File: src/rtl/uart_rx_word_ctrl.sv
// Assembles UART bytes into little-endian 32-bit words and queues them in a word FIFO.
// Framing errors, idle timeout and FIFO overflow are reported through sticky flags.
module uart_rx_word_ctrl #(
  parameter int unsigned DEPTH   = 8,
  parameter int unsigned TIMEOUT = 100000
) (
  input  logic                     clk,
  input  logic                     rst,
  input  logic [7:0]               rdata,
  input  logic                     rdata_ready,
  input  logic                     ferr,
  input  logic                     flush,
  input  logic                     clr_status,
  output logic [31:0]              out_data,
  output logic                     out_valid,
  input  logic                     out_ready,
  output logic [$clog2(DEPTH):0]   word_count,
  output logic                     ferr_flag,
  output logic                     ovf_flag,
  output logic                     to_flag
);

  localparam int unsigned PW = $clog2(DEPTH);
  localparam int unsigned CW = PW + 1;
  localparam int unsigned IW = $clog2(TIMEOUT + 1);

  logic [1:0]    byte_cnt_q, byte_cnt_d;
  logic [23:0]   asm_q, asm_d;
  logic          pend_q, pend_d;
  logic [IW-1:0] idle_q, idle_d;
  logic [31:0]   mem_q [DEPTH];
  logic [31:0]   mem_d [DEPTH];
  logic [PW-1:0] wr_ptr_q, wr_ptr_d;
  logic [PW-1:0] rd_ptr_q, rd_ptr_d;
  logic [CW-1:0] count_q, count_d;
  logic [31:0]   out_data_q, out_data_d;
  logic          out_valid_q, out_valid_d;
  logic          ferr_flag_q, ferr_flag_d;
  logic          ovf_flag_q, ovf_flag_d;
  logic          to_flag_q, to_flag_d;

  logic          push_req, push_ok, pop, full;
  logic [31:0]   push_word;
  logic          ferr_set, to_set, ovf_set;

  // Byte assembler: error discard, word completion and idle timeout
  always_comb begin
    byte_cnt_d = byte_cnt_q;
    asm_d      = asm_q;
    pend_d     = pend_q;
    idle_d     = idle_q;
    push_req   = 1'b0;
    push_word  = 32'h0;
    ferr_set   = 1'b0;
    to_set     = 1'b0;
    if (rdata_ready) begin
      idle_d = '0;
      if (ferr || pend_q) begin
        byte_cnt_d = 2'd0;
        asm_d      = '0;
        pend_d     = 1'b0;
        ferr_set   = 1'b1;
      end else begin
        case (byte_cnt_q)
          2'd0:    asm_d[7:0]   = rdata;
          2'd1:    asm_d[15:8]  = rdata;
          2'd2:    asm_d[23:16] = rdata;
          default: begin
            push_req  = 1'b1;
            push_word = {rdata, asm_q};
          end
        endcase
        byte_cnt_d = byte_cnt_q + 2'd1;
      end
    end else begin
      if (ferr) pend_d = 1'b1;
      if (byte_cnt_q == 2'd0) begin
        idle_d = '0;
      end else if (idle_q == IW'(TIMEOUT - 1)) begin
        byte_cnt_d = 2'd0;
        idle_d     = '0;
        to_set     = 1'b1;
      end else begin
        idle_d = idle_q + IW'(1);
      end
    end
    if (flush) begin
      byte_cnt_d = 2'd0;
      pend_d     = 1'b0;
      idle_d     = '0;
      push_req   = 1'b0;
      ferr_set   = 1'b0;
      to_set     = 1'b0;
    end
  end

  // Word FIFO; a pop in the same cycle frees the slot for a push into a full FIFO
  always_comb begin
    pop      = out_valid_q & out_ready;
    full     = (count_q == CW'(DEPTH));
    push_ok  = push_req & (~full | pop);
    ovf_set  = push_req & ~push_ok;
    mem_d    = mem_q;
    wr_ptr_d = wr_ptr_q;
    rd_ptr_d = rd_ptr_q;
    count_d  = count_q;
    if (flush) begin
      wr_ptr_d = '0;
      rd_ptr_d = '0;
      count_d  = '0;
    end else begin
      if (push_ok) begin
        mem_d[wr_ptr_q] = push_word;
        wr_ptr_d        = wr_ptr_q + PW'(1);
      end
      if (pop) rd_ptr_d = rd_ptr_q + PW'(1);
      count_d = count_q + CW'(push_ok) - CW'(pop);
    end
    out_valid_d = (count_d != '0);
    out_data_d  = mem_d[rd_ptr_d];
  end

  // Sticky flags: a set in the same cycle beats clr_status
  always_comb begin
    ferr_flag_d = ferr_set | (ferr_flag_q & ~clr_status);
    ovf_flag_d  = ovf_set  | (ovf_flag_q  & ~clr_status);
    to_flag_d   = to_set   | (to_flag_q   & ~clr_status);
  end

  always_ff @(posedge clk or posedge rst) begin
    if (rst) begin
      byte_cnt_q  <= 2'd0;
      asm_q       <= '0;
      pend_q      <= 1'b0;
      idle_q      <= '0;
      mem_q       <= '{default: '0};
      wr_ptr_q    <= '0;
      rd_ptr_q    <= '0;
      count_q     <= '0;
      out_data_q  <= '0;
      out_valid_q <= 1'b0;
      ferr_flag_q <= 1'b0;
      ovf_flag_q  <= 1'b0;
      to_flag_q   <= 1'b0;
    end else begin
      byte_cnt_q  <= byte_cnt_d;
      asm_q       <= asm_d;
      pend_q      <= pend_d;
      idle_q      <= idle_d;
      mem_q       <= mem_d;
      wr_ptr_q    <= wr_ptr_d;
      rd_ptr_q    <= rd_ptr_d;
      count_q     <= count_d;
      out_data_q  <= out_data_d;
      out_valid_q <= out_valid_d;
      ferr_flag_q <= ferr_flag_d;
      ovf_flag_q  <= ovf_flag_d;
      to_flag_q   <= to_flag_d;
    end
  end

  assign out_data   = out_data_q;
  assign out_valid  = out_valid_q;
  assign word_count = count_q;
  assign ferr_flag  = ferr_flag_q;
  assign ovf_flag   = ovf_flag_q;
  assign to_flag    = to_flag_q;

endmodule

File: config.mk
export PLATFORM = asap7
export DESIGN_NAME = uart_rx_word_ctrl
export DESIGN_NICKNAME = d
export VERILOG_FILES = /design/src/rtl/uart_rx_word_ctrl.sv
export SDC_FILE = /design/constraint.sdc
export NUM_CORES = 1
export LEC_CHECK = 0
export ABC_AREA = 1
export BUFFER_PORTS_ARGS = -buffer_cell BUFx2_ASAP7_75t_R
export CAP_MARGIN = 20
export CORE_ASPECT_RATIO = 1.75
export CORE_UTILIZATION = 40
export CORNER = WC
export CTS_CLUSTER_DIAMETER = 15
export CTS_CLUSTER_SIZE = 25
export DETAILED_ROUTE_END_ITERATION = 12
export HOLD_SLACK_MARGIN = 12.0
export PLACE_DENSITY = 0.58
export SETUP_SLACK_MARGIN = 40.0
export SYNTH_ARGS = -nofsm -noshare
export SYNTH_HDL_FRONTEND = slang
export SYNTH_SLANG_ARGS = --single-unit
File: constraint.sdc
# times in ps, capacitances in fF
create_clock -name clk -period 4330 [get_ports clk]
set_clock_uncertainty 15 [all_clocks]
set_input_delay 433 -clock clk [delete_from_list [all_inputs] [get_ports clk]]
set_output_delay 433 -clock clk [all_outputs]
set_load 1 [all_outputs]
* Word-level counts from Yosys, hierarchy flattened *
Cells that the tools add are included.

word-level totals
  output and inout bits = 40
  register bits = 346
  logic and storage cells = 112
  input bits = 15

cells by class
  equal/unequal tests = 6
  muxes and demuxes = 44
  reduce and logical (&&, ||, !) cells = 16
  magnitude comparators = 3
  add/sub/neg operators = 6
  bitwise logic cells = 15

operators with widths
  operator                                                     number
  2-to-1 mux 256 bit                                           2
  bitwise mux 256 bit                                          1
  2-to-1 mux 32 bit                                            6
  binary-select mux 32 bit (select 3 bit)                      1
  demux 32 bit (select 3 bit)                                  1
  2-to-1 mux 17 bit                                            4
  2-to-1 mux 24 bit                                            1
  2-to-1 mux 8 bit                                             3
  adder 17 x 1 -> 17 bit (second input constant)               1
  == test 17 bit (second input constant)                       1
  2-to-1 mux 1 bit                                             15
  2-to-1 mux 3 bit                                             4
  2-to-1 mux 2 bit                                             5
  AND reduction 2 bit                                          5
  >= comparator 4 bit (second input constant)                  2
  inverter 3 -> 4 bit                                          2
  nonzero test 2 bit                                           4
  adder 3 x 1 -> 3 bit (second input constant)                 2
  AND 1 bit                                                    6
  nonzero test 3 bit                                           2
  adder 4 x 1 -> 4 bit                                         1
  == test 4 bit (second input constant)                        1
  less-than comparator 4 x 1 -> 1 bit (second input constant)  1
  2-to-1 mux 4 bit                                             1
  other kinds (13)                                             18

* Longest topological paths before layout *
Gate-level depths: netlist (run 1).

  word-level depth = 12
  gate-level depth with buffers = 14
  gate-level depth less buffers = 13

* Least setup slack after synthesis (run 1) *
OpenSTA, ideal clock, no wires.

  path kind = input port to flip-flop
  start = input port flush
  end = register out_valid_q (netlist: out_valid)
  setup slack = 3425.9 ps
  data required time = 4278.1 ps
  stages on the path = 14
  path buffers = 1
  setup time = 36.9 ps
  arrival = 852.2 ps
  cell sequence = BUFx6f -> INVx3 -> NAND2x2 -> NOR3x2 -> NAND2x2 -> NOR2x1 -> NOR2x1 -> NOR2x2 -> FAx1 -> AO21x1 -> AND3x1 -> OR2x2 -> NOR2x1 -> OAI21x1

on the way
  cells in the longest elaborated chain, start to end = 6

ends and longest elaborated chain
  what                       line  text
  start: declaration         12    input logic flush,
  2-to-1 mux 1 bit           87    if (flush) begin
  AND 1 bit                  101   push_ok = push_req & (~full | pop);
  adder 4 x 1 -> 4 bit       117   count_d = count_q + CW'(push_ok) - CW'(pop);
  subtractor 4 x 1 -> 4 bit  117
  2-to-1 mux 4 bit (*)       107   if (flush) begin
  named net count_d[2]       35    logic [CW-1:0] count_q, count_d;
  nonzero test 4 bit (*)     119   out_valid_d = (count_d != '0);
  named net out_valid_d      37    logic out_valid_q, out_valid_d;
  end signal: assignment     155   out_valid_q <= out_valid_d;
  end: declaration           37

Mark *: on every way through the listed nets, which the timed path passes. The rest lies on a longest branch.
A chain may end at the register's enable or synchronous reset.

* Final worst setup path (run 1) *
  start = input port out_ready
  end = register out_data_q[19] (netlist: out_data[19])

on the way
  cells in the longest elaborated chain, start to end = 8
  elaborated cells on any way between the ends = 11
  classes of those cells = mux: 7; bitwise: 4

ends and longest elaborated chain
  what                                                      line  text
  start: declaration                                        16    input logic out_ready,
  AND 1 bit (*)                                             99    pop = out_valid_q & out_ready;
  OR 1 bit                                                  101
  AND 1 bit                                                 101
  2-to-1 mux 256 bit                                        112   if (push_ok) begin
  2-to-1 mux 256 bit                                        107
  binary-select mux 32 bit (select 3 bit) (*)               120   out_data_d = mem_d[rd_ptr_d];
  2-to-1 mux 32 bit (implied by the code) (*) (2 in a row)  120
  named net out_data_d[19]                                  36    logic [31:0] out_data_q, out_data_d;
  end signal: assignment                                    154   out_data_q <= out_data_d;
  end: declaration                                          36

Mark *: on every way through the listed nets, which the timed path passes. The rest lies on a longest branch. The select of a mux whose other input is x is not followed.

==> out/summary.txt, run 1 <==
Area delta synth->final: 6.52%
RR Endpoint: out_data[21]$_DFF_PP0_
Simple-gate share of the synthesized area: 0.217
Leak Pwr: 3330 nW
Global-route wire length before repair: 10600 microns
Minimum clock period: 1166 ps
Drt first pass iters: 4
Dpl cells: 2742
Fin cells: 2760
DR vias: 20.0k
Slew headroom: 0.182
Largest family of logic cells by synthesized area: compound AO/OA/AOI/OAI gates
Most Frequent Cell on Critical Path: BUFx2
Ant diodes: 0
Peak Freq: 858 MHz
Residual DRC: 0
Clock network power share: 0.298
Multi-input logic area: 148 sq um
Crit Path Max Fanout: 22
Crit path required time: 4405 ps
Remaining Overflow, GRT: 0
Syn_area_per_cell: 0.138 sq um
Ratio of cells with drive above 1 in the final layout: 0.130
Worst-case vdd ir drop: 210 uV
Die area: 881 sq um
Initial Util: 0.404
Synth unique cells: 33
Site Rows: 134
Hold path endpoint: asm_q[23]$_DFFE_PP0P_
M4 wire length: 368 microns
Most common cell after layout, fill and taps aside: OAI21x1
P_sw: 0.0000526 W
Die X-Extent: 22.9 microns
RSZ-0062 raised after global routing: no
Die Y: 38.5 microns
Hold_ws: 67.0 ps
FF-to-FF Start: pend_q$_DFFE_PP0P_
Synthesized area: 305 sq um
Clock transition at path regs: 26 ps
Commonest non-fill, non-tap cells in the layout: OAI21x1 (368), DFFASRHQNx1 (346), TIEHIx1 (346)
Port bufs: 54
Worst Reg2Reg Path Length in Cells: 10
Sequential power share: 0.421
Setup slack, reg-to-reg: 3359 ps
Vias per cell: 7.23
Fill cells: 3885
Ports: 55
Number of global-route vias before repair: 18.9k
Crit end category: flip-flop
Root Buffer: BUFx8
Synth Register Bits: 346
Final Power: 0.000147 W
Hold buffers post-CTS: 0
Post-synthesis xor/xnor area fraction: 0
Startpoint of the worst hold path: asm_q[23]$_DFFE_PP0P_
Crit path buffers/inverters: 4
CP max-delay cell: BUFx2
WL final: 6880 microns
Max cap viols: 0
Register area share after synthesis: 0.430
Setup TNS Final: 0 ps
Worst Tran Pin Value: 262 ps
Worst min path class: reg -> reg
Worst setup SP type: input port
Worst Hold Depth: 1
Worst skew pair latency: 127 ps
Clock sink count: 346
Drt wl/cell: 2.49 microns
Post-CTS Setup Bufs: 0
Final setup viols: 0
Post-CTS resize count: 0
Final Hold Viols: 0
Routed wl M3: 3980 microns
HPWL Detailed: 4440 microns
Core Region: 754 sq um
YS warnings: 1
Gate Count Post-Synth: 2206
Power share of the combinational group: 0.281
Clk buf depth: 3
Antenna Nets Post-Route: 0
TritonCTS Buffers: 17
Largest net degree at the start of global routing: 88
Post-synthesis compound-gate area fraction: 0.266
CP arrival: 1241 ps
Max stage delay on crit path: 152 ps
Sequential cell area: 131 sq um
Total GRT Usage: 0.0937
Final Net Count: 2509
WL M2: 2450 microns
Ordered list of cells on the worst path: BUFx2 > INVx1 > NOR2x2 > NOR3x1 > NOR2x2 > BUFx2 > NAND2x2 > BUFx2 > NAND2x1 > AOI21x1 > OAI21x1 > NOR2x1 > NOR2x1
Internal power: 0.0000916 W
Final period utilization: 0.269
CP delay by family, top: simple AND/OR/NAND/NOR gates
H-tree depth: 1
Status: completed
Slew Viols, Final: 0
Pwr Density: 454 mW/mm^2
Initial detailed-routing violation count: 324
CP Class: in -> reg
Adder-cell share of the synthesized area: 0.000669
Switching portion of total power: 0.356
CTS tree: built
GP Congestion: 0.553
## flip-flops by register name, indices dropped and copies added, names as in the netlist
name,count
ovf_flag,1
rd_ptr_q,3
mem_q,256
word_count,4
wr_ptr_q,3
idle_q,17
ferr_flag,1
out_data,32
pend_q,1
to_flag,1
asm_q,24
byte_cnt_q,2
out_valid,1
## cells by family (layout without fill, tap and decap cells)
group                    Yosys count  in the layout
AO/OA/AOI/OAI                    747            747
adder cells (fa/ha/maj)            1              1
flip-flops                       346            346
other                              1            346
AND/OR/NAND/NOR                  711            711
buffers and inverters            400            341
## synthesized netlist by cell type (all sizes together)
cell type,count,share of area
NAND3,6,0.0040
AOI21,168,0.064
AO21,208,0.060
AO32,3,0.0011
INV,233,0.035
DFFASRHQN,346,0.43
AND3,33,0.0095
AND4,1,0.00033
BUF,167,0.051
NOR2,355,0.10
AND2,129,0.037
NOR3,7,0.0041
TIEHI,1,0.00014
OR4,3,0.0010
OR2,16,0.0046
AND5,1,0.00038
OR3,31,0.0089
FA,1,0.00067
NAND2,129,0.044
OAI21,368,0.14
## through the flow
stage | utilization | worst slack, ps | area [sq um]
finish | 0.431 | 3164 | 325
global route | 0.431 | 3149 | 325
CTS | 0.431 | 3170 | 325
detailed placement | 0.424 | 3038 | 320
global placement | 0.424 | 3046 | 320
floorplan | - | 2191 | 320
## worst register-to-register path: cells and delay by family (launching register included)
kind	cells	stage delay (ps)
AO/OA/AOI/OAI	3	79
buffers and inverters	1	117
flip-flops	1	145
AND/OR/NAND/NOR	6	583
## power by group through the flow
stage | clock [W] | combinational, W | sequential, W
after floorplan | 0 | 0.0000346 | 0.0000641
after global placement | 0 | 0.0000416 | 0.0000636
after detailed placement | 0 | 0.0000417 | 0.0000636
after CTS | 0.0000446 | 0.0000417 | 0.0000623
after global routing | 0.0000466 | 0.0000438 | 0.0000623
final | 0.0000439 | 0.0000414 | 0.0000622
## area by class of cell
class                           count  share of cell area
Tap cell                          268              0.0241
Timing Repair Buffer               90              0.0228
Clock buffer                       17              0.0154
Sequential cell                   346               0.404
Inverter                          233              0.0330
Clock inverter                      1            0.000224
Multi-Input combinational cell   1459               0.454
Tie cell                          346              0.0466
## worst max path at each step
stage	end	from	cells after the start	slack (ps)
2_1_floorplan	asm_q[0]$_DFFE_PP0P_	rst	1	2191
3_3_place_gp	out_data[19]$_DFF_PP0_	out_ready	13	3046
3_5_place_dp	out_data[19]$_DFF_PP0_	out_ready	13	3038
4_1_cts	out_data[19]$_DFF_PP0_	out_ready	13	3170
5_1_grt	out_data[19]$_DFF_PP0_	out_ready	13	3149
6_report	out_data[19]$_DFF_PP0_	out_ready	13	3164
## per-layer routing
layer | up-vias | GRT usage | share of wire
M6 | 0 | 0 | 0
M4 | 51 | 0.00805 | 0.054
M1 | 7279 | - | -
M7 | - | 0 | 0
M3 | 790 | 0.230 | 0.58
M5 | 0 | 0.0112 | 0.011
M2 | 11800 | 0.198 | 0.36
Power figures use the tool's default switching activity.
==> run 2: changes to the inputs <==
Settings changed: PLACE_DENSITY 0.58 to 0.6.
Clock period 4330 ps to 990 ps, I/O delays scaled along.
==> out/summary.txt, run 2 (synthesis gave the netlist of run 1 again) <==
Die X-Extent: 22.9 microns (unchanged)
Crit end category: flip-flop
Worst Hold Depth: 4 (+3)
Worst-case vdd ir drop: 997 uV (+370%)
Vias per cell: 7.26 (+0.46%)
WL final: 6920 microns (+0.67%)
Final Power: 0.000634 W (+330%)
Initial Util: 0.404 (unchanged)
Site Rows: 134 (unchanged)
GP Congestion: 0.556 (+0.56%)
Root Buffer: BUFx8
Multi-input logic area: 148 sq um (unchanged)
Startpoint of the worst hold path: clr_status
Remaining Overflow, GRT: 0 (unchanged)
Max reg flops: 256 (unchanged)
RSZ-0062 raised after global routing: no
Clk buf depth: 3 (unchanged)
Clock transition at path regs: 27 ps (about the same)
Clock sink count: 346 (unchanged)
Worst Tran Pin Value: 268 ps (+6.30 ps)
Core Region: 754 sq um (unchanged)
Initial detailed-routing violation count: 345 (+6.5%)
Post-Place Worst Slack: 171 ps (-2867 ps)
Post-CTS Setup Bufs: 0 (unchanged)
Setup TNS Final: 0 ps (unchanged)
Hold buffers post-CTS: 5 (+5)
Crit Path Max Fanout: 60 (+170%)
CTS tree: built
Largest Register: mem_q
Area delta synth->final: 6.87%
HPWL Detailed: 4520 microns (+1.8%)
Antenna Nets Post-Route: 0 (unchanged)
Worst Slack Setup Final: 148 ps (-3016 ps)
TritonCTS Buffers: 17 (unchanged)
Final period utilization: 0.851
Worst setup SP type: flip-flop
Port bufs: 54 (unchanged)
Fin util: 0.432 (+0.00143)
Ratio of cells with drive above 1 in the final layout: 0.135 (+0.00451)
Post-CTS resize count: 0 (unchanged)
Status: completed
FF-to-FF Start: pend_q$_DFFE_PP0P_
Most common cell after layout, fill and taps aside: OAI21x1
Fill cells: 3783 (-2.6%)
Minimum clock period: 842 ps
Global-route wire length before repair: 10700 microns (+0.72%)
Sequential cell area: 131 sq um (unchanged)
Drt wl/cell: 2.50 microns (+0.20%)
H-tree depth: 1 (unchanged)
Worst skew pair latency: 125 ps (-2 ps)
Setup slack, reg-to-reg: 148 ps (-3211 ps)
DR vias: 20.1k (+0.93%)
Residual DRC: 0 (unchanged)
Die area: 881 sq um (unchanged)
CP Class: reg -> reg
CP arrival: 915 ps (-326 ps)
Final setup viols: 0 (unchanged)
Crit path required time: 1063 ps (-3342 ps)
Commonest non-fill, non-tap cells in the layout: OAI21x1 (368), DFFASRHQNx1 (346), TIEHIx1 (346)
Pwr Density: 1950 mW/mm^2 (+330%)
Ant diodes: 0 (unchanged)
Largest net degree at the start of global routing: 84 (-4.5%)
Hold path endpoint: to_flag$_DFF_PP0_
Drt first pass iters: 4 (unchanged)
RR Endpoint: out_data[20]$_DFF_PP0_
Number of global-route vias before repair: 18.7k (-1.0%)
Total GRT Usage: 0.0942 (+0.000446)
Ports: 55 (unchanged)
Worst Reg2Reg Path Length in Cells: 10 (unchanged)
Die Y: 38.5 microns (unchanged)
Peak Freq: 1190 MHz
Slew Viols, Final: 0 (unchanged)
Final Net Count: 2522 (+0.52%)
Leak Pwr: 3350 nW (+0.69%)
Worst min path class: in -> reg
Slew headroom: 0.162 (-0.0197)
Final Hold Viols: 0 (unchanged)
Max cap viols: 0 (unchanged)
## run 2: metrics by stage
stage	std cells	hold slack, ps	area [sq um]
floorplan	2551	63.3	320
global route	2773	15.4	326
finish	2773	24.0	326
CTS	2773	15.8	326
global placement	2750	67.2	320
detailed placement	2750	67.9	320
## run 2: routing by layer
layer	vias to the layer above	GRT usage	wire [microns]
M1	7304	-	-
M2	11900	0.207	2440
M3	895	0.222	3940
M4	58	0.0116	458
M5	2	0.0113	83
M6	0	0	3
M7	-	0	0
## run 2: area by class of cell
class	instances	area share
multi-input cells	1459	0.453
flip-flops and latches	346	0.402
tie cells	346	0.0464
inverters	233	0.0330
repair buffers	103	0.0259
well taps	268	0.0240
clock buffers	17	0.0154
clock inverters	1	0.000224
## run 2: worst max-delay path by stage
| stage | start | to | slack [ps] | cells past startpoint |
|---|---|---|---|---|
| after floorplan | rst | asm_q[0]$_DFFE_PP0P_ | 44 | 1 |
| after global placement | pend_q$_DFFE_PP0P_ | out_valid$_DFF_PP0_ | 178 | 12 |
| after detailed placement | pend_q$_DFFE_PP0P_ | out_valid$_DFF_PP0_ | 171 | 12 |
| after CTS | pend_q$_DFFE_PP0P_ | out_data[22]$_DFF_PP0_ | 163 | 10 |
| after global routing | pend_q$_DFFE_PP0P_ | out_valid$_DFF_PP0_ | 122 | 12 |
| final | pend_q$_DFFE_PP0P_ | out_data[20]$_DFF_PP0_ | 148 | 10 |
## run 2: critical path, stage by stage (launching register included)
cell,delay (ps)
DFFASRHQNx1,145
NAND2x2,127
NOR3x2,87
NAND2x2,104
NOR2x1,38
BUFx5,84
NOR2x1,49
OAI21x1,25
AOI21x1,25
OAI21x1,28
NAND2x2,27
## run 2: report_power, final
part / total, W / switching [W] / internal [W]
clock: 0.000191 / 0.000106 / 0.0000845
combinational: 0.000174 / 0.000114 / 0.0000580
sequential: 0.000269 / 0.00000988 / 0.000258
total: 0.000634 / 0.000230 / 0.000401
==> run 3: changes to the inputs <==
Settings changed: ABC_AREA 1 to default.
==> out/summary.txt, run 3 <==
Crit path required time: 1071 ps (+8 ps)
HPWL Detailed: 4510 microns (-0.15%)
Post-CTS Setup Bufs: 0 (unchanged)
Worst min path class: in -> reg
Largest Register: mem_q
Most Frequent Cell on Critical Path: OA211x2
Area delta synth->final: 5.90%
Root Buffer: BUFx8
Routed wl M3: 4210 microns (+6.9%)
Post-Place Worst Slack: 269 ps (+98.3 ps)
P_sw: 0.000215 W (-6.2%)
CTS tree: built
Power share of the combinational group: 0.284 (+0.009)
M4 wire length: 757 microns (+65%)
Async S/R FF share, synth: 1.00 (unchanged)
Largest family of logic cells by synthesized area: compound AO/OA/AOI/OAI gates
Worst setup SP type: flip-flop
Drt first pass iters: 5 (+1)
CP max-delay cell: BUFx5
CP delay by family, top: compound AO/OA/AOI/OAI gates
Initial Util: 0.404 (about the same)
Final period utilization: 0.747 (-0.104)
Clk buf depth: 3 (unchanged)
Clock sink count: 346 (unchanged)
Crit Path Max Fanout: 57 (-5.0%)
Syn_area_per_cell: 0.157 sq um (+14%)
Switching portion of total power: 0.332 (-0.0303)
Initial detailed-routing violation count: 558 (+62%)
Final Power: 0.000649 W (+2.3%)
Total GRT Usage: 0.103 (+0.00906)
Final Hold Viols: 0 (unchanged)
Post-synthesis compound-gate area fraction: 0.363 (+0.0975)
Global-route wire length before repair: 11500 microns (+8.3%)
Top_reg_cell synth: DFFASRHQNx1
Clock transition at path regs: 27 ps (about the same)
Site Rows: 135 (+0.75%)
Port bufs: 54 (unchanged)
Synth area leader: DFFASRHQNx1
Gate Count Post-Synth: 1961 (-11%)
Worst Tran Pin Value: 293 ps (+24.5 ps)
Remaining Overflow, GRT: 0 (unchanged)
Peak Freq: 1350 MHz (+14%)
Vias per cell: 8.49 (+17%)
Register area share after synthesis: 0.425 (-0.00504)
Minimum clock period: 740 ps (-102 ps)
Antenna Nets Post-Route: 0 (unchanged)
Most frequent cells after synthesis: DFFASRHQNx1 (346), AO21x1 (270), INVx1 (219), BUFx2 (153), OA211x2 (131)
Leak Pwr: 3250 nW (-3.1%)
Number of global-route vias before repair: 18.9k (+0.89%)
Worst Slack Setup Final: 250 ps (+102 ps)
Adder-cell share of the synthesized area: 0.000661 (-0.00000784)
Drt wl/cell: 3.14 microns (+26%)
Sequential power share: 0.417 (-0.007)
Final setup viols: 0 (unchanged)
Ordered list of cells on the worst path: AND3x1 > OA211x2 > BUFx5 > OA31x2 > AO211x2 > OA211x2 > OR4x2
Max reg flops: 256 (unchanged)
Worst skew pair latency: 131 ps (+6 ps)
RSZ-0062 raised after global routing: no
WL final: 7830 microns (+13%)
CP Class: reg -> reg
WL M2: 2730 microns (+12%)
Synth top area cells: DFFASRHQNx1 (43%), AO21x1 (7.7%), AO211x2 (7.3%), OA31x2 (6.8%), OA211x2 (5.0%)
Ports: 55 (unchanged)
Synth top area share: 0.425 (-0.00504)
Die X-Extent: 23.0 microns (+0.54%)
Crit end category: flip-flop
Ratio of cells with drive above 1 in the final layout: 0.280 (+0.145)
H-tree depth: 1 (unchanged)
Placed inst area: 321 sq um (+0.17%)
Fin area: 327 sq um (+0.27%)
GP Congestion: 0.565 (+1.6%)
CP arrival: 821 ps (-94 ps)
Crit path buffers/inverters: 1 (unchanged)
Slew Viols, Final: 0 (unchanged)
Die area: 891 sq um (+1.1%)
DR vias: 21.1k (+4.8%)
Final Net Count: 2235 (-11%)
Max cap viols: 0 (unchanged)
Largest net degree at the start of global routing: 88 (+4.8%)
Commonest non-fill, non-tap cells in the layout: DFFASRHQNx1 (346), TIEHIx1 (346), AO21x1 (269)
Max stage delay on crit path: 144 ps (about the same)
Worst-case vdd ir drop: 1460 uV (+46%)
Synth unique cells: 37 (+12%)
Ant diodes: 0 (unchanged)
Die Y: 38.7 microns (+0.56%)
Synth Register Bits: 346 (unchanged)
Clock network power share: 0.299 (-0.002)
Most common cell in the netlist: DFFASRHQNx1
Setup TNS Final: 0 ps (unchanged)
Residual DRC: 0 (unchanged)
Internal power: 0.000430 W (+7.3%)
Core Region: 764 sq um (+1.3%)
Post-synthesis xor/xnor area fraction: 0.00472 (+0.00472)
Pwr Density: 1990 mW/mm^2 (+2.1%)
Status: completed
Slew headroom: 0.0854 (-0.0765)
Synthesized area: 309 sq um (+1.2%)
YS warnings: 1 (unchanged)
TritonCTS Buffers: 17 (unchanged)
Simple-gate share of the synthesized area: 0.113 (-0.104)
==> run 3: changes by cell type after synthesis, sizes merged, moves of 42 or more <==
cell   change
OA211    +131
AND2      -52
OAI22     +64
AOI21    -100
AND3      +60
OR3       +42
OR4       +71
NAND2    -101
AO21      +62
AO211     +97
OA31      +96
NOR2     -349
OAI21    -346
==> run 3: worst register-to-register path, stage delays in order (launching register included) <==
cell and delay [ps]:
DFFASRHQNx1 132, AND3x1 58, OA211x2 130, BUFx5 150
OA31x2 117, AO211x2 39, OA211x2 40, OR4x2 27
==> run 3: layout make-up <==
| cell class | count | area, sq um |
|---|---|---|
| tie | 346 | 15.1 |
| clock inverter | 2 | 0.219 |
| tap | 270 | 7.87 |
| timing repair buffer | 101 | 8.76 |
| fill | 3622 | 437 |
| inverter | 223 | 9.93 |
| clock buffer | 17 | 5.02 |
| sequential | 346 | 131 |
| multi-input combinational | 1184 | 149 |
==> run 3: kinds of logic (layout without fill, tap and decap cells) <==
kind of cell	count (synthesis)	after routing
AO/OA/AOI/OAI	800	800
buffers and inverters	430	343
AND/OR/NAND/NOR	374	374
flip-flops	346	346
XOR/XNOR	9	9
adder cells (fa/ha/maj)	1	1
other	1	346
==> run 3: metrics by stage <==
stage	cells	hold WS (ps)	utilization
floorplan	2306	59.9	-
global placement	2466	62.2	0.420
detailed placement	2466	62.6	0.420
CTS	2488	12.3	0.427
global route	2489	12.3	0.428
finish	2489	19.6	0.428
==> run 3: power groups by stage <==
stage / Combinational, W / Clock (W) / Sequential (W)
floorplan: 0.000151 / 0 / 0.000274
global placement: 0.000182 / 0 / 0.000277
detailed placement: 0.000183 / 0 / 0.000277
CTS: 0.000183 / 0.000196 / 0.000271
global route: 0.000193 / 0.000205 / 0.000272
finish: 0.000184 / 0.000194 / 0.000271
==> run 3: path summary, 6_finish.rpt <==
kind	startpoint	to	slack, ps	cells past startpoint
max	word_count[1]$_DFF_PP0_	out_data[7]$_DFF_PP0_	250	7
min	rdata[3]	mem_q[123]$_DFF_PP0_	20	4
max reg2reg	word_count[1]$_DFF_PP0_	out_data[7]$_DFF_PP0_	250	7
min reg2reg	mem_q[255]$_DFF_PP0_	mem_q[255]$_DFF_PP0_	62	1
max in group asynchronous	rst	mem_q[62]$_DFF_PP0_	669	5
min in group asynchronous	rst	mem_q[143]$_DFF_PP0_	28	3
==> run 3: repair_timing <==
action	in CTS	in global routing
hold buffers	3	0
hold endpoints to repair	76	0
resized for setup	0	0
==> run 3: metal layers <==
| layer | share of wire | global-route usage | vias to the layer above |
|---|---|---|---|
| M7 | 0 | 0 | - |
| M6 | 0 | 0 | 0 |
| M4 | 0.097 | 0.0176 | 77 |
| M2 | 0.35 | 0.233 | 12500 |
| M5 | 0.017 | 0.0159 | 0 |
| M3 | 0.54 | 0.232 | 1381 |
| M1 | - | - | 7197 |
